$ cat src/rtl/rom_arb_pkg.sv
// rom_arb_pkg: shared types and image geometry for the ROM arbiter slice.
//   owner_e  - owner of a ROM read slot (IDLE / DISP / AUX)
//   tag_t    - per-slot tag carried down the read pipeline
//   IMG_W, IMG_H, ADDR_W - default QVGA image geometry
package rom_arb_pkg;

    localparam int IMG_W  = 320;
    localparam int IMG_H  = 240;
    localparam int ADDR_W = 17;

    typedef enum logic [1:0] {
        IDLE,
        DISP,
        AUX
    } owner_e;

    typedef struct packed {
        logic   valid;
        owner_e owner;
        logic   oor;
    } tag_t;

    localparam tag_t TAG_NONE = '{valid: 1'b0, owner: IDLE, oor: 1'b0};

endpackage

$ cat src/rtl/rom_arbiter_qvga_addr_gen.sv
// qvga_addr_gen: QVGA x/y to linear ROM address (y*320 + x) with range flag.
//   x, y      in  10-bit pixel coordinates
//   addr      out ADDR_W linear address, y*256 + y*64 + x
//   in_range  out x < IMG_W and y < IMG_H
module qvga_addr_gen
    import rom_arb_pkg::*;
#(
    parameter int IMG_W  = rom_arb_pkg::IMG_W,
    parameter int IMG_H  = rom_arb_pkg::IMG_H,
    parameter int ADDR_W = rom_arb_pkg::ADDR_W
) (
    input  logic [9:0]        x,
    input  logic [9:0]        y,
    output logic [ADDR_W-1:0] addr,
    output logic              in_range
);

    // 320 = 256 + 64, so the multiply collapses to two shifts and an add
    assign addr     = (ADDR_W'(y) << 8) + (ADDR_W'(y) << 6) + ADDR_W'(x);
    assign in_range = (x < 10'(IMG_W)) && (y < 10'(IMG_H));

endmodule

$ cat src/rtl/rom_arbiter.sv
// rom_arbiter: shares a registered-read image ROM between the VGA display path
// (priority, fixed latency) and an auxiliary req/gnt port; both see 3-cycle latency.
//   clk, reset_n                  clock, asynchronous active-low reset
//   disp_req, disp_x, disp_y      display request with QVGA coordinates
//   disp_valid, disp_data         display return pulse and pixel
//   disp_miss                     display slot lost to a forced aux grant
//   aux_req, aux_addr, aux_gnt    aux request, linear address, combinational grant
//   aux_rvalid, aux_rdata         aux return pulse and data
//   rom_addr, rom_data            registered ROM address / registered ROM data
// Optional build macro ROM_ARB_STARVE_GUARD_EN: forces an aux grant after
// STARVE_MAX consecutive lost slots; without it display priority is strict.
module rom_arbiter
    import rom_arb_pkg::*;
#(
    parameter int IMG_W  = rom_arb_pkg::IMG_W,
    parameter int IMG_H  = rom_arb_pkg::IMG_H,
    parameter int ADDR_W = rom_arb_pkg::ADDR_W,
    parameter int DATA_W = 16
`ifdef ROM_ARB_STARVE_GUARD_EN
    ,
    parameter int STARVE_MAX = 64
`endif
) (
    input  logic              clk,
    input  logic              reset_n,
    input  logic              disp_req,
    input  logic [9:0]        disp_x,
    input  logic [9:0]        disp_y,
    output logic              disp_valid,
    output logic [DATA_W-1:0] disp_data,
    output logic              disp_miss,
    input  logic              aux_req,
    input  logic [ADDR_W-1:0] aux_addr,
    output logic              aux_gnt,
    output logic              aux_rvalid,
    output logic [DATA_W-1:0] aux_rdata,
    output logic [ADDR_W-1:0] rom_addr,
    input  logic [DATA_W-1:0] rom_data
);

    localparam int PIX = IMG_W * IMG_H;

    logic [ADDR_W-1:0] disp_addr;
    logic [ADDR_W-1:0] rom_addr_next;
    logic              in_range;
    logic              disp_hit;
    logic              aux_oor;
    logic              force_aux;
    owner_e            state;
    owner_e            next_state;
    logic              d_valid1;
    logic              d_oor1;
    logic              a_valid1;
    logic              a_oor1;
    tag_t              dt1;
    tag_t              at1;
    tag_t              dt2;
    tag_t              at2;

    qvga_addr_gen #(
        .IMG_W (IMG_W),
        .IMG_H (IMG_H),
        .ADDR_W(ADDR_W)
    ) u_addr_gen (
        .x       (disp_x),
        .y       (disp_y),
        .addr    (disp_addr),
        .in_range(in_range)
    );

    assign disp_hit = disp_req && in_range;
    assign aux_oor  = aux_addr >= ADDR_W'(PIX);

`ifdef ROM_ARB_STARVE_GUARD_EN
    localparam int CNT_W = $clog2(STARVE_MAX + 1);

    logic [CNT_W-1:0] starve_cnt;

    // aux pending without a grant can only mean the display took the slot,
    // so the counter needs no separate display qualifier
    assign force_aux = aux_req && (starve_cnt == CNT_W'(STARVE_MAX));

    always_ff @(posedge clk or negedge reset_n) begin
        if (!reset_n)
            starve_cnt <= '0;
        else
            starve_cnt <= (aux_gnt || !aux_req) ? '0 : starve_cnt + 1'b1;
    end
`else
    assign force_aux = 1'b0;
`endif

    assign aux_gnt = aux_req && (!disp_hit || force_aux);

    // owner FSM: state register
    always_ff @(posedge clk or negedge reset_n) begin
        if (!reset_n)
            state <= IDLE;
        else
            state <= next_state;
    end

    // owner FSM: next state straight from this cycle's arbitration
    always_comb begin
        next_state = (disp_hit && !force_aux) ? DISP : aux_gnt ? AUX : IDLE;
    end

    // owner FSM: address for the slot; an out-of-range aux grant reads nothing
    always_comb begin
        rom_addr_next = (next_state == DISP)             ? disp_addr :
                        (next_state == AUX && !aux_oor)  ? aux_addr  : rom_addr;
    end

    // stage 1 takes its owner from the FSM register, so only the flags are stored here
    assign dt1 = '{valid: d_valid1, owner: state, oor: d_oor1};
    assign at1 = '{valid: a_valid1, owner: state, oor: a_oor1};

    always_ff @(posedge clk or negedge reset_n) begin
        if (!reset_n) begin
            rom_addr <= '0;
            d_valid1 <= 1'b0;
            d_oor1   <= 1'b0;
            a_valid1 <= 1'b0;
            a_oor1   <= 1'b0;
            dt2      <= TAG_NONE;
            at2      <= TAG_NONE;
        end else begin
            rom_addr <= rom_addr_next;
            d_valid1 <= disp_req;
            d_oor1   <= !in_range;
            a_valid1 <= aux_gnt;
            a_oor1   <= aux_oor;
            dt2      <= dt1;
            at2      <= at1;
        end
    end

    // a display return carries ROM data only if the display owned its slot
    always_ff @(posedge clk or negedge reset_n) begin
        if (!reset_n) begin
            disp_valid <= 1'b0;
            disp_data  <= '0;
            aux_rvalid <= 1'b0;
            aux_rdata  <= '0;
        end else begin
            disp_valid <= dt2.valid;
            aux_rvalid <= at2.valid;
            if (dt2.valid)
                disp_data <= (dt2.owner == DISP && !dt2.oor) ? rom_data : '0;
            if (at2.valid)
                aux_rdata <= (at2.owner == AUX && !at2.oor) ? rom_data : '0;
        end
    end

`ifdef ROM_ARB_STARVE_GUARD_EN
    // an in-range display request whose slot went to aux is a miss
    always_ff @(posedge clk or negedge reset_n) begin
        if (!reset_n)
            disp_miss <= 1'b0;
        else
            disp_miss <= dt2.valid && dt2.owner == AUX && !dt2.oor;
    end
`else
    assign disp_miss = 1'b0;
`endif

endmodule

$ cat config.mk
export PLATFORM = asap7
export DESIGN_NAME = rom_arbiter
export DESIGN_NICKNAME = d
export VERILOG_FILES = /design/src/rtl/rom_arb_pkg.sv /design/src/rtl/rom_arbiter_qvga_addr_gen.sv /design/src/rtl/rom_arbiter.sv
export SDC_FILE = /design/constraint.sdc
export NUM_CORES = 1
export LEC_CHECK = 0
export ABC_AREA = 0
export ABC_CLOCK_PERIOD_IN_PS = 820
export BUFFER_PORTS_ARGS = -buffer_cell BUFx3_ASAP7_75t_R
export CAP_MARGIN = 10
export CORE_MARGIN = 1
export CORE_UTILIZATION = 45
export CORNER = WC
export DETAILED_ROUTE_END_ITERATION = 8
export PLACE_DENSITY_LB_ADDON = 0.25
export SLEW_MARGIN = 20
export SYNTH_ARGS = -nofsm -noshare
export SYNTH_HDL_FRONTEND = slang
export SYNTH_SLANG_ARGS = --single-unit
$ cat constraint.sdc
# times in ps, capacitances in fF
create_clock -name clk -period 820 [get_ports clk]
set_input_delay 164 -clock clk [delete_from_list [all_inputs] [get_ports clk]]
set_output_delay 164 -clock clk [all_outputs]
set_load 10 [all_outputs]
==> PnR_summary.wiki, run 1 <==
{| class="wikitable"
! Metric !! Value
|-
| M2 routed wirelength after detailed routing || between 300 and 400 microns
|-
| Required arrival time at the worst endpoint || roughly 900 ps
|-
| Total number of H-tree levels || 3
|-
| Cell type with the largest total area after synthesis || DFFASRHQNx1_ASAP7_75t_R
|-
| DRT Pass-1 Iters || 4
|-
| Placement Setup Slack || 64.80 ps
|-
| Launch point of the worst hold path || d_oor1$_DFF_PN0_
|-
| Total of flip-flops plus latches after synthesis || between 60 and 70
|-
| Internal power of the cells || 0.1043 mW
|-
| Post-layout util || 59.64%
|-
| Post-route worst setup slack || 162.4 ps
|-
| Hold Path Stages || 1
|-
| End point of the worst hold path || dt2[0]$_DFF_PN0_
|-
| Share of post-route cells with drive strength above 1 || 38.90%
|-
| Portion of synthesized cell area occupied by the leading cell type || ~47%
|-
| Final HPWL from detailed placement || 768.7 microns
|-
| Post-synthesis instance area || 49.43 sq um
|-
| Placed standard-cell area || 62.29 sq um
|-
| Source-to-sink clock delay at the later pin of the worst-skew pair || 93 ps
|-
| Classification of the worst setup path || in -> reg
|-
| Clock tree root buffer cell || BUFx2_ASAP7_75t_R
|-
| Net Switching || 0.07088 mW
|-
| Vias in the first global route || ~3400
|-
| Sequential fraction of design power || 33.6%
|-
| Layout overhead on the synthesized area || 29.03%
|-
| Max-cap violations || 0
|-
| DRC violation count after routing || 0
|-
| Share of the clock period used by the worst path after layout || 80.20%
|-
| Clock Skew || 8.103 ps
|-
| Clk pwr share || 25.9%
|-
| Instance count of the mapped netlist || 341
|-
| Post-CTS resize count || 0
|-
| # hold bufs at CTS || 0
|-
| Achievable frequency || 1.521 GHz
|-
| Starting utilization of the core area || 46.22%
|-
| Placeable Area || roughly 110 sq um
|-
| Row Count || 38
|-
| Clk sinks || 61
|-
| Class of the tightest hold or removal check || reg -> reg
|-
| Finished Layout Cells || 585
|-
| Count of endpoints failing setup in the final report || 0
|-
| Setup TNS after final layout || 0 ps
|-
| Endpoints failing hold || 0
|-
| Number of buffer cells added on primary ports || 108
|-
| Arrival time reported for the critical path endpoint || 742 ps
|-
| Placed Cells incl. Taps || 569
|-
| Fraction of registers with async set/reset || 100.0%
|-
| Tightest hold margin || 59.69 ps
|-
| Maximum number of pins on one net before global-route repair || 37
|-
| Crit. End Element || flop
|-
| Global-route wire length before repair || about 1.6 mm
|-
| Number of distinct library cells after synthesis || 36
|-
| Start of the worst register-to-register path || dt2[3]$_DFF_PN0_
|-
| Overall power consumption || 0.1757 mW
|-
| Y dimension of the die || 12.48 microns
|-
| Worst R2R End || disp_data[3]$_DFFE_PN0P_
|-
| Cell area power density || around 2800 mW/mm^2
|-
| Largest fanout on the critical path || 6
|-
| Combinational share of power || 40.5%
|-
| Net switching share of the total power || 40.33%
|-
| Vias per inst || about 6.0
|-
| Routed vias || about 3500
|-
| Post-Synthesis Mean Instance Area || 0.1449 sq um
|-
| Final-report max-slew violation count || 0
|-
| Top area cells in the synthesized netlist || DFFASRHQNx1_ASAP7_75t_R (47%), AO22x1_ASAP7_75t_R (8.5%), INVx1_ASAP7_75t_R (7.1%)
|-
| Most common flop cell mapped by yosys || DFFASRHQNx1_ASAP7_75t_R
|-
| Number of violations reported at the end of detailed-routing iteration 0 || 80
|-
| Area of all placed cells without fillers || ~64 sq um
|-
| Antenna cells || 0
|-
| Worst-case reg-to-reg path depth || 3
|-
| Die footprint || 155.8 sq um
|-
| Maximum count of clock buffers along a single path || 2
|-
| Max VDD drop || 1.315 mV
|-
| Transition time of the tightest slew-check pin || 204.1 ps
|-
| DR WL M3 || approximately 460 microns
|-
| Wire length reported by the detailed router || 990 microns
|-
| Unrepaired setup endpoints after global routing || no
|-
| Overall Global Routing Usage || 7.935%
|-
| TritonCTS buffer count || 9
|-
| Fin crit period || 657.6 ps
|-
| Wire length on M4 || around 96 microns
|-
| Share of the yosys chip area belonging to registers || 46.78%
|-
| GRT overflow || 0
|-
| Number of nets in the finished design || between 500 and 600
|-
| Leakage || 602.3 nW
|-
| Relative slew slack || 36.22%
|-
| Final Wtd Congestion || 0.5232
|-
| Startpoint type of the worst setup path || input pin
|-
| Clock tree from TritonCTS || built
|-
| CTS clock-pin slew for the worst setup and hold paths || 49 ps
|-
| Synthesis Warnings || 1
|-
| DIE WIDTH || approximately 12 microns
|-
| Result of the run || complete, no violations
|-
| Routed wire length per instance || about 1.7 microns
|-
| Worst R2R Setup Slack || 418 ps
|-
| Count of antenna-violating nets left after detailed routing || 0
|-
| Postcts setup bufs || 0
|-
| Number of top-level design ports || 110
|}
logic make-up (layout without fill, tap and decap cells):
family / after synthesis / in the layout / share of synthesized area, %
buf+inv: 101 / 209 / 10.68
compound gates: 88 / 88 / 21.53
flops: 61 / 61 / 46.78
simple gates: 60 / 60 / 11.24
xor+xnor: 21 / 21 / 6.873
fa+ha+maj: 8 / 8 / 2.714
other cells: 2 / 62 / 0.1770
worst max-delay path by stage:
stage                               endpoint      start  slack [ps]
detailed placement  rom_addr[15]$_DFFE_PN0P_  disp_y[3]          65
finish              rom_addr[15]$_DFFE_PN0P_  disp_y[3]         162
CTS                 rom_addr[15]$_DFFE_PN0P_  disp_y[3]         165
floorplan           rom_addr[15]$_DFFE_PN0P_  disp_y[3]          79
global placement    rom_addr[15]$_DFFE_PN0P_  disp_y[3]          69
global route        rom_addr[15]$_DFFE_PN0P_  disp_y[3]         147
layout by cell type (no fill, tap or decap), types with 2 or more instances in the layout:
master / instances
XOR2x2_ASAP7_75t_R: 3
INVx1_ASAP7_75t_R: 80
OA21x2_ASAP7_75t_R: 9
BUFx10_ASAP7_75t_R: 2
FAx1_ASAP7_75t_R: 4
OR2x4_ASAP7_75t_R: 2
XNOR2x2_ASAP7_75t_R: 16
INVx3_ASAP7_75t_R: 2
DFFASRHQNx1_ASAP7_75t_R: 61
NOR2x1_ASAP7_75t_R: 4
AND4x1_ASAP7_75t_R: 2
OA31x2_ASAP7_75t_R: 3
OR2x2_ASAP7_75t_R: 3
AND2x2_ASAP7_75t_R: 9
OA211x2_ASAP7_75t_R: 18
AND3x1_ASAP7_75t_R: 5
AO22x1_ASAP7_75t_R: 32
OR3x1_ASAP7_75t_R: 3
AO21x1_ASAP7_75t_R: 12
MAJx2_ASAP7_75t_R: 4
BUFx2_ASAP7_75t_R: 14
OR4x1_ASAP7_75t_R: 2
OR5x1_ASAP7_75t_R: 2
AOI21x1_ASAP7_75t_R: 10
XNOR2x1_ASAP7_75t_R: 2
NAND2x1_ASAP7_75t_R: 25
TIEHIx1_ASAP7_75t_R: 61
BUFx3_ASAP7_75t_R: 108
final cells by class:
type                            count  area (sq um)
Multi-Input combinational cell    177         20.94
Clock buffer                       12         1.137
Timing Repair Buffer              112         9.739
Fill cell                         591         43.16
Tap cell                           76         2.216
Sequential cell                    61         23.12
Tie cell                           62         2.712
Inverter                           81         3.558
Clock inverter                      4        0.3499
power by group through the flow:
stage	logic, mW	registers, mW	clock network [mW]
after floorplan	0.0545	0.0600	0
after global placement	0.0710	0.0607	0
after detailed placement	0.0714	0.0607	0
after CTS	0.0716	0.0592	0.0459
after global routing	0.0739	0.0595	0.0483
final	0.0712	0.0591	0.0454
cells in the mapped netlist (all sizes together) (4+ instances only):
master and number:
AND2 9, AND3 5, AO21 12, AO22 32, AOI21 10, BUF 20
DFFASRHQN 61, FA 4, INV 81, MAJ 4, NAND2 25, NOR2 4
OA21 9, OA211 18, OR2 5, XNOR2 18
critical path, stage by stage:
cell and delay, ps:
BUFx3_ASAP7_75t_R 31, INVx1_ASAP7_75t_R 26, FAx1_ASAP7_75t_R 155, MAJx2_ASAP7_75t_R 81
MAJx2_ASAP7_75t_R 46, AO32x1_ASAP7_75t_R 56, OA211x2_ASAP7_75t_R 58, OR5x1_ASAP7_75t_R 65
OA211x2_ASAP7_75t_R 58
routing by layer:
layer / share of wire, % / up-vias / GRT usage (%)
M7: 0 / - / 0
M6: 0 / 0 / 0
M5: 8.1 / 0 / 3.898
M4: 9.7 / 85 / 3.194
M3: 47 / 191 / 15.26
M2: 35 / 1906 / 16.95
M1: - / 1351 / -
state kept, by name, summed over array words and instances, names as in the netlist:
signal	count
a_oor1	1
a_valid1	1
at2	3
aux_rdata	16
aux_rvalid	1
d_oor1	1
d_valid1	1
disp_data	16
disp_valid	1
dt2	2
rom_addr	17
state	1
No activity file was read; power rests on OpenSTA's default activity.
==> run 2, diff against run 1 <==
- ABC_AREA: 0 -> 1
- ABC_CLOCK_PERIOD_IN_PS: 820 -> 530
- clock period: 820 -> 530 ps (I/O delays scaled with it)
==> run 2 against run 1 <==
Sequential cell count unchanged. Clock power increased by 81%. Critical endpoint is now aux_gnt. Total power increased by 63%. Sequential share of layout area shrank 2.2 points. Die area is 2.6% higher. Utilization rose by 1.2 points. Cell count is 11% higher. Register-to-register slack worse by 240 ps. Critical path type is now in -> out.
==> PnR_summary.wiki, run 2 <==
{| class="wikitable"
! Metric !! Value
|-
| Largest register by flop count || rom_addr
|-
| Post-Synthesis Mean Instance Area || 0.1351 sq um (-6.8%)
|-
| Crit. End Element || primary output
|-
| Clock Skew || 7.198 ps (-0.9054 ps)
|-
| Required arrival time at the worst endpoint || 424 ps (-480 ps)
|-
| TritonCTS buffer count || 9 (unchanged)
|-
| DR WL M3 || 507 microns (+10%)
|-
| Relative slew slack || 44.62% (+8.4 points)
|-
| Worst R2R End || disp_data[10]$_DFFE_PN0P_
|-
| Source-to-sink clock delay at the later pin of the worst-skew pair || 91 ps (-3 ps)
|-
| Fin crit period || 490.3 ps
|-
| Placement Setup Slack || -42.58 ps (-107.4 ps)
|-
| Post-route worst setup slack || 39.71 ps (-122.6 ps)
|-
| Cell type with the largest total area after synthesis || DFFASRHQNx1_ASAP7_75t_R
|-
| GRT overflow || 0 (unchanged)
|-
| Post-CTS resize count || 0 (unchanged)
|-
| Final Wtd Congestion || 0.5243 (+0.21%)
|-
| Worst R2R Setup Slack || 178 ps (-240 ps)
|-
| # hold bufs at CTS || 0 (unchanged)
|-
| Largest fanout on the critical path || 7 (+1)
|-
| Fraction of registers with async set/reset || 100.0% (unchanged)
|-
| Layout overhead on the synthesized area || 33.20%
|-
| Clock tree root buffer cell || BUFx2_ASAP7_75t_R
|-
| Classification of the worst setup path || in -> out
|-
| Clk pwr share || 28.5% (+2.6 points)
|-
| Number of violations reported at the end of detailed-routing iteration 0 || 27 (-66%)
|-
| Placeable Area || 111.5 sq um (+4.2%)
|-
| Total number of H-tree levels || 3 (unchanged)
|-
| Post-synthesis xor/xnor area fraction || 6.611% (-0.26 points)
|-
| Count of endpoints failing setup in the final report || 0 (unchanged)
|-
| Synthesis Warnings || 1 (unchanged)
|-
| Wire length reported by the detailed router || 1.011 mm (+2.1%)
|-
| Transition time of the tightest slew-check pin || 177.2 ps (-26.90 ps)
|-
| Starting utilization of the core area || 45.71% (-0.51 points)
|-
| Most common flop cell mapped by yosys || DFFASRHQNx1_ASAP7_75t_R
|-
| Count of antenna-violating nets left after detailed routing || 0 (unchanged)
|-
| Cell area power density || 4235 mW/mm^2 (+54%)
|-
| Number of nets in the finished design || 625 (+11%)
|-
| Y dimension of the die || 12.64 microns (+1.3%)
|-
| Startpoint type of the worst setup path || input pin
|-
| DIE WIDTH || 12.64 microns (+1.3%)
|-
| Row Count || 39 (+2.6%)
|-
| Most used cells in the layout excluding fill and tap cells || BUFx3_ASAP7_75t_R (108), INVx1_ASAP7_75t_R (87), DFFASRHQNx1_ASAP7_75t_R (61), TIEHIx1_ASAP7_75t_R (61), AO21x1_ASAP7_75t_R (39)
|-
| DRC violation count after routing || 0 (unchanged)
|-
| M2 routed wirelength after detailed routing || 353 microns (+0.86%)
|-
| Top area cells in the synthesized netlist || DFFASRHQNx1_ASAP7_75t_R (45%), INVx1_ASAP7_75t_R (7.5%), AO21x1_ASAP7_75t_R (6.7%)
|-
| Clock tree from TritonCTS || built
|-
| Maximum count of clock buffers along a single path || 2 (unchanged)
|-
| Dominant cell by count in the synthesized netlist || INVx1_ASAP7_75t_R
|-
| Number of top-level design ports || 110 (unchanged)
|-
| Share of the yosys chip area belonging to registers || 45.39% (-1.4 points)
|-
| Unrepaired setup endpoints after global routing || no
|-
| Post-synthesis instance area || 50.94 sq um (+3.1%)
|-
| Final-report max-slew violation count || 0 (unchanged)
|-
| Post-synthesis simple-gate area fraction || 15.46% (+4.2 points)
|-
| Routed wire length per instance || 1.563 microns (-7.7%)
|-
| Postcts setup bufs || 0 (unchanged)
|-
| Share of synthesized cell area in full adder, half adder and majority cells || 2.118% (-0.60 points)
|-
| Filler instances || 621 (+5.1%)
|-
| Portion of synthesized cell area occupied by the leading cell type || 45.39% (-1.4 points)
|-
| Start of the worst register-to-register path || at2[1]$_DFF_PN0_
|-
| Endpoints failing hold || 0 (unchanged)
|-
| Share of the clock period used by the worst path after layout || 92.51%
|-
| Sequential fraction of design power || 31.4% (-2.2 points)
|-
| Net Switching || 0.1118 mW (+58%)
|-
| Arrival time reported for the critical path endpoint || 384 ps (-357 ps)
|-
| Achievable frequency || roughly 2.0 GHz
|-
| Leakage || 693.7 nW (+15%)
|-
| Net switching share of the total power || 38.92% (-1.4 points)
|-
| Main combinational cell family by area after synthesis || compound AO/OA/AOI/OAI gates
|-
| Top flop regs || rom_addr (17), aux_rdata (16), disp_data (16)
|-
| Total of flip-flops plus latches after synthesis || 61 (unchanged)
|-
| Wire length on M4 || 99 microns (+3.1%)
|-
| Result of the run || complete, no violations
|-
| Internal power of the cells || 0.1748 mW (+68%)
|-
| Vias per inst || 5.883 (-2.6%)
|-
| Number of distinct library cells after synthesis || 26 (-28%)
|-
| Fraction of the mapped netlist area in compound gates || 20.12% (-1.4 points)
|-
| Routed vias || 3806 (+7.7%)
|-
| Antenna cells || 0 (unchanged)
|-
| Leading cell types by count after synthesis || INVx1_ASAP7_75t_R (87), DFFASRHQNx1_ASAP7_75t_R (61), AO21x1_ASAP7_75t_R (39)
|-
| Clk sinks || 61 (unchanged)
|-
| Class of the tightest hold or removal check || in -> async
|-
| Instance count of the mapped netlist || 377 (+11%)
|-
| Max-cap violations || 0 (unchanged)
|-
| Max reg flops || 17 (unchanged)
|-
| Final HPWL from detailed placement || 849.6 microns (+11%)
|-
| Tightest hold margin || 7.975 ps (-51.71 ps)
|-
| Number of buffer cells added on primary ports || 108 (unchanged)
|-
| Global-route wire length before repair || 1.687 mm (+7.8%)
|-
| Max VDD drop || 2.254 mV (+71%)
|-
| Share of post-route cells with drive strength above 1 || 34.45% (-4.5 points)
|-
| CTS clock-pin slew for the worst setup and hold paths || 51 ps (+2 ps)
|-
| Worst-case reg-to-reg path depth || 4 (+1)
|-
| Overall Global Routing Usage || 8.021% (+0.086 points)
|-
| Maximum number of pins on one net before global-route repair || 23 (-38%)
|-
| Most common library cell in the layout ignoring fill and taps || BUFx3_ASAP7_75t_R
|-
| Combinational share of power || 40.0% (-0.5 points)
|-
| Vias in the first global route || 3698 (+7.6%)
|-
| DRT Pass-1 Iters || 2 (-2)
|-
| Die footprint || 159.7 sq um (+2.6%)
|}
## run 2: cell count changes after synthesis, moves of 7 or more
cell                 before  now
AO21x1_ASAP7_75t_R       12   39
OAI21x1_ASAP7_75t_R       1   17
OA211x2_ASAP7_75t_R      18    0
AND3x1_ASAP7_75t_R        5   28
XOR2x2_ASAP7_75t_R        3   19
AO22x1_ASAP7_75t_R       32   16
NAND2x1_ASAP7_75t_R      25   16
INVx1_ASAP7_75t_R        80   87
BUFx2_ASAP7_75t_R        16    8
XNOR2x2_ASAP7_75t_R      16    2
NOR2x1_ASAP7_75t_R        4   27
## run 2: how the worst max path moves through the flow
stage          slack [ps]  startpoint                  endpoint  cells past startpoint
5_1_grt                29   disp_y[6]                   aux_gnt                      8
2_1_floorplan         -12   disp_y[2]  rom_addr[13]$_DFFE_PN0P_                     10
3_3_place_gp          -36   disp_y[2]  rom_addr[13]$_DFFE_PN0P_                     11
3_5_place_dp          -43   disp_y[2]  rom_addr[13]$_DFFE_PN0P_                     11
4_1_cts                39   disp_y[6]                   aux_gnt                      8
6_report               40   disp_y[6]                   aux_gnt                      8
## run 2: routing by layer
metal / vias to the layer above / part of all wire [%] / GRT usage [%]
M1: 1477 / - / -
M2: 2026 / 35 / 16.70
M3: 236 / 50 / 16.44
M4: 67 / 9.8 / 3.133
M5: 0 / 5.0 / 3.084
M6: 0 / 0 / 0
M7: - / 0 / 0
## run 2: layout make-up
type	count	area, sq um	area share [%]
flip-flops and latches	61	23.12	34.08
multi-input cells	211	22.57	33.26
tie cells	62	2.712	3.997
well taps	78	2.274	3.352
clock inverters	1	0.07290	0.1074
inverters	91	4.053	5.973
clock buffers	15	1.720	2.535
repair buffers	128	11.33	16.70
## run 2: per-stage QoR
stage	TNS [ps]	instance area [sq um]	power [mW]	cells	utilization, %
floorplan	-12.43	53.57	0.1764	437	-
global placement	-97.59	65.57	0.2063	629	58.83
detailed placement	-141.5	66.06	0.2083	631	59.28
CTS	0	67.86	0.2892	647	60.88
global route	0	67.86	0.2977	647	60.88
finish	0	67.86	0.2873	647	60.88
## run 2: power groups by stage
stage,clock network (mW),registers (mW),logic [mW]
after detailed placement,0,0.0927,0.116
final,0.0820,0.0903,0.115
after global placement,0,0.0927,0.114
after global routing,0.0869,0.0908,0.120
after CTS,0.0830,0.0904,0.116
after floorplan,0,0.0924,0.0840
## run 2: cells by family after synthesis
logic type,Yosys count
and+or+nand+nor,88
other,2
adders and majority gates,6
xor gates and xnor gates,21
AOI/OAI and AO/OA,96
DFF,61
buffers and inverters,103
## run 2: critical path, cell delays in order
cell	delay (ps)
BUFx3_ASAP7_75t_R	34
NAND2x2_ASAP7_75t_R	29
INVx2_ASAP7_75t_R	16
NAND2x1_ASAP7_75t_R	18
AND3x1_ASAP7_75t_R	55
NAND2x2_ASAP7_75t_R	35
AND2x2_ASAP7_75t_R	42
BUFx3_ASAP7_75t_R	44
==> run 3, diff against run 2 <==
- PLACE_DENSITY: unset -> 0.82
- PLACE_DENSITY_LB_ADDON: 0.25 -> unset
==> run 3 against run 2 <==
Die area unchanged. Combinational power about the same. Largest cell class unchanged. Sequential power is essentially flat. Via count down 0.13%. Largest power group unchanged. Total power is 3.8% lower.
==> PnR_summary.wiki, run 3 (same netlist as run 2, synthesis figures left out) <==
{| class="wikitable"
! Metric !! Value
|-
| DRC violation count after routing || 0 (unchanged)
|-
| Count of antenna-violating nets left after detailed routing || 0 (unchanged)
|-
| Fin crit period || 496.0 ps (+5.684 ps)
|-
| TritonCTS buffer count || 9 (unchanged)
|-
| Placed standard-cell area || 65.65 sq um (-0.62%)
|-
| Class of the tightest hold or removal check || in -> async
|-
| Most used cells in the layout excluding fill and tap cells || BUFx3_ASAP7_75t_R (109), INVx1_ASAP7_75t_R (87), DFFASRHQNx1_ASAP7_75t_R (61), TIEHIx1_ASAP7_75t_R (61), AO21x1_ASAP7_75t_R (39)
|-
| Y dimension of the die || 12.64 microns (unchanged)
|-
| Classification of the worst setup path || in -> out
|-
| Maximum number of pins on one net before global-route repair || 56 (+140%)
|-
| Slowest cell on crit path || AND3x1_ASAP7_75t_R
|-
| Buffers & Inverters on Critical Path || 3 (unchanged)
|-
| Starting utilization of the core area || 45.71% (unchanged)
|-
| Number of nets in the finished design || 627 (+0.32%)
|-
| Final HPWL from detailed placement || 861.3 microns (+1.4%)
|-
| Max-cap violations || 0 (unchanged)
|-
| Cell area power density || 4086 mW/mm^2 (-3.5%)
|-
| DRT Pass-1 Iters || 3 (+1)
|-
| Cell count along the critical path || 8 (unchanged)
|-
| Maximum count of clock buffers along a single path || 2 (unchanged)
|-
| Total number of H-tree levels || 3 (unchanged)
|-
| Net switching share of the total power || 39.34% (+0.42 points)
|-
| Largest incremental delay on the critical path || 57 ps (+2 ps)
|-
| CTS clock-pin slew for the worst setup and hold paths || 44 ps (-7 ps)
|-
| Share of the clock period used by the worst path after layout || 93.58% (+1.1 points)
|-
| Achievable frequency || 2.016 GHz (-1.1%)
|-
| Unrepaired setup endpoints after global routing || no
|-
| Worst-case reg-to-reg path depth || 3 (-1)
|-
| Relative slew slack || 47.03% (+2.4 points)
|-
| Clk sinks || 61 (unchanged)
|-
| Startpoint type of the worst setup path || input pin
|-
| GRT overflow || 0 (unchanged)
|-
| # hold bufs at CTS || 0 (unchanged)
|-
| Vias in the first global route || 3699 (+0.027%)
|-
| Routed wire length per instance || 1.575 microns (+0.79%)
|-
| Postcts setup bufs || 0 (unchanged)
|-
| Filler instances || 582 (-6.3%)
|-
| Leakage || 688.2 nW (-0.78%)
|-
| Antenna cells || 0 (unchanged)
|-
| Transition time of the tightest slew-check pin || 169.5 ps (-7.702 ps)
|-
| Finished Layout Cells || 647 (unchanged)
|-
| Source-to-sink clock delay at the later pin of the worst-skew pair || 89 ps (-2 ps)
|-
| Number of buffer cells added on primary ports || 108 (unchanged)
|-
| Area of all placed cells without fillers || 67.67 sq um (-0.28%)
|-
| Top flop regs || rom_addr (17), aux_rdata (16), disp_data (16)
|-
| Crit. End Element || primary output
|-
| Required arrival time at the worst endpoint || 424 ps (about the same)
|-
| Arrival time reported for the critical path endpoint || 390 ps (+6 ps)
|-
| Clock tree root buffer cell || BUFx2_ASAP7_75t_R
|-
| Max VDD drop || 2.047 mV (-9.2%)
|-
| Endpoints failing hold || 0 (unchanged)
|-
| Most common library cell in the layout ignoring fill and taps || BUFx3_ASAP7_75t_R
|-
| Crit-path leading delay family || simple AND/OR/NAND/NOR gates
|-
| Count of endpoints failing setup in the final report || 0 (unchanged)
|-
| Global-route wire length before repair || 1.684 mm (-0.18%)
|-
| Max reg flops || 17 (unchanged)
|-
| Overall Global Routing Usage || 8.064% (+0.043 points)
|-
| Share of post-route cells with drive strength above 1 || 34.45% (unchanged)
|-
| Layout overhead on the synthesized area || 32.83%
|-
| Die footprint || 159.7 sq um (unchanged)
|-
| Clock tree from TritonCTS || built
|-
| Clock Skew || 6.412 ps (-0.7858 ps)
|-
| Placed Cells incl. Taps || 631 (unchanged)
|-
| Post-CTS resize count || 0 (unchanged)
|-
| Start of the worst register-to-register path || at2[2]$_DFF_PN0_
|-
| Number of top-level design ports || 110 (unchanged)
|-
| Clk pwr share || 25.5% (-3.0 points)
|-
| Net Switching || 0.1088 mW (-2.7%)
|-
| Final Wtd Congestion || 0.5220 (-0.44%)
|-
| List of cells traversed by the critical path || BUFx3 > NAND2x2 > INVx2 > NAND2x1 > AND3x1 > NAND2x2 > AND2x2 > BUFx3
|-
| DIE WIDTH || 12.64 microns (unchanged)
|-
| Post-route worst setup slack || 34.03 ps (-5.684 ps)
|-
| Number of violations reported at the end of detailed-routing iteration 0 || 47 (+74%)
|-
| Sequential fraction of design power || 32.8% (+1.4 points)
|-
| Wire length reported by the detailed router || 1.019 mm (+0.79%)
|-
| Row Count || 39 (unchanged)
|-
| Result of the run || complete, no violations
|-
| Placement Setup Slack || -50.16 ps (-7.580 ps)
|-
| CP Launch Point || disp_y[6]
|-
| Placeable Area || 111.5 sq um (unchanged)
|-
| Vias per inst || 5.875 (-0.13%)
|-
| Largest fanout on the critical path || 8 (+1)
|-
| Largest register by flop count || rom_addr
|-
| Routed vias || 3801 (-0.13%)
|-
| Final-report max-slew violation count || 0 (unchanged)
|-
| Combinational share of power || 41.7% (+1.7 points)
|-
| Internal power of the cells || 0.1670 mW (-4.5%)
|}
## run 3: cell count changes in the layout (fill, tap and decap cells not counted)
cell and delta:
BUFx8_ASAP7_75t_R +1, BUFx6f_ASAP7_75t_R -1, BUFx10_ASAP7_75t_R -2, BUFx12_ASAP7_75t_R -1, BUFx2_ASAP7_75t_R +2, INVx3_ASAP7_75t_R -1, BUFx12f_ASAP7_75t_R +1, BUFx3_ASAP7_75t_R +1
## run 3: per-stage QoR
stage                     setup TNS [ps]  hold slack, ps  power (mW)  util (%)
after floorplan                   -12.43           67.23      0.1764         -
after global placement            -78.78           67.16      0.2063     58.91
after detailed placement          -163.7           68.05      0.2078     58.91
after CTS                              0           18.45      0.2776     60.24
after global routing                   0           1.058      0.2869     60.71
final                                  0           12.75      0.2765     60.71
## run 3: cell type report
class,count,area [sq um],area share [%]
Timing Repair Buffer,130,11.45,16.91
Tie cell,62,2.712,4.008
Inverter,91,4.053,5.990
Multi-Input combinational cell,211,22.57,33.35
Tap cell,78,2.274,3.361
Sequential cell,61,23.12,34.17
Clock buffer,14,1.487,2.198
## run 3: worst paths after layout
check / end / slack [ps]
max in group asynchronous: disp_data[1]$_DFFE_PN0P_ / 377
min in group clk: d_valid1$_DFF_PN0_ / 24
setup / recovery: aux_gnt / 34
setup reg to reg: disp_data[13]$_DFFE_PN0P_ / 181
hold reg to reg: dt2[3]$_DFF_PN0_ / 58
hold / removal: aux_rdata[11]$_DFFE_PN0P_ / 13
## run 3: layer usage
metal | up-vias | global-route usage [%] | wire, microns | part of all wire [%]
M7 | - | 0 | 0 | 0
M6 | 0 | 0 | 0 | 0
M5 | 0 | 3.262 | 46 | 4.5
M4 | 53 | 2.467 | 106 | 10
M3 | 239 | 16.35 | 516 | 51
M2 | 2030 | 17.50 | 349 | 34
M1 | 1479 | - | - | -
## run 3: power by group through the flow
stage / Clock, mW / Combinational, mW / Sequential [mW]
finish: 0.0705 / 0.115 / 0.0906
global route: 0.0754 / 0.120 / 0.0911
CTS: 0.0719 / 0.115 / 0.0907
detailed placement: 0 / 0.115 / 0.0930
global placement: 0 / 0.114 / 0.0927
floorplan: 0 / 0.0840 / 0.0924
## run 3: worst register-to-register path: stages (launching register included)
cell,delay (ps)
DFFASRHQNx1_ASAP7_75t_R,113
AND3x1_ASAP7_75t_R,114
AND3x1_ASAP7_75t_R,66
AO21x1_ASAP7_75t_R,28
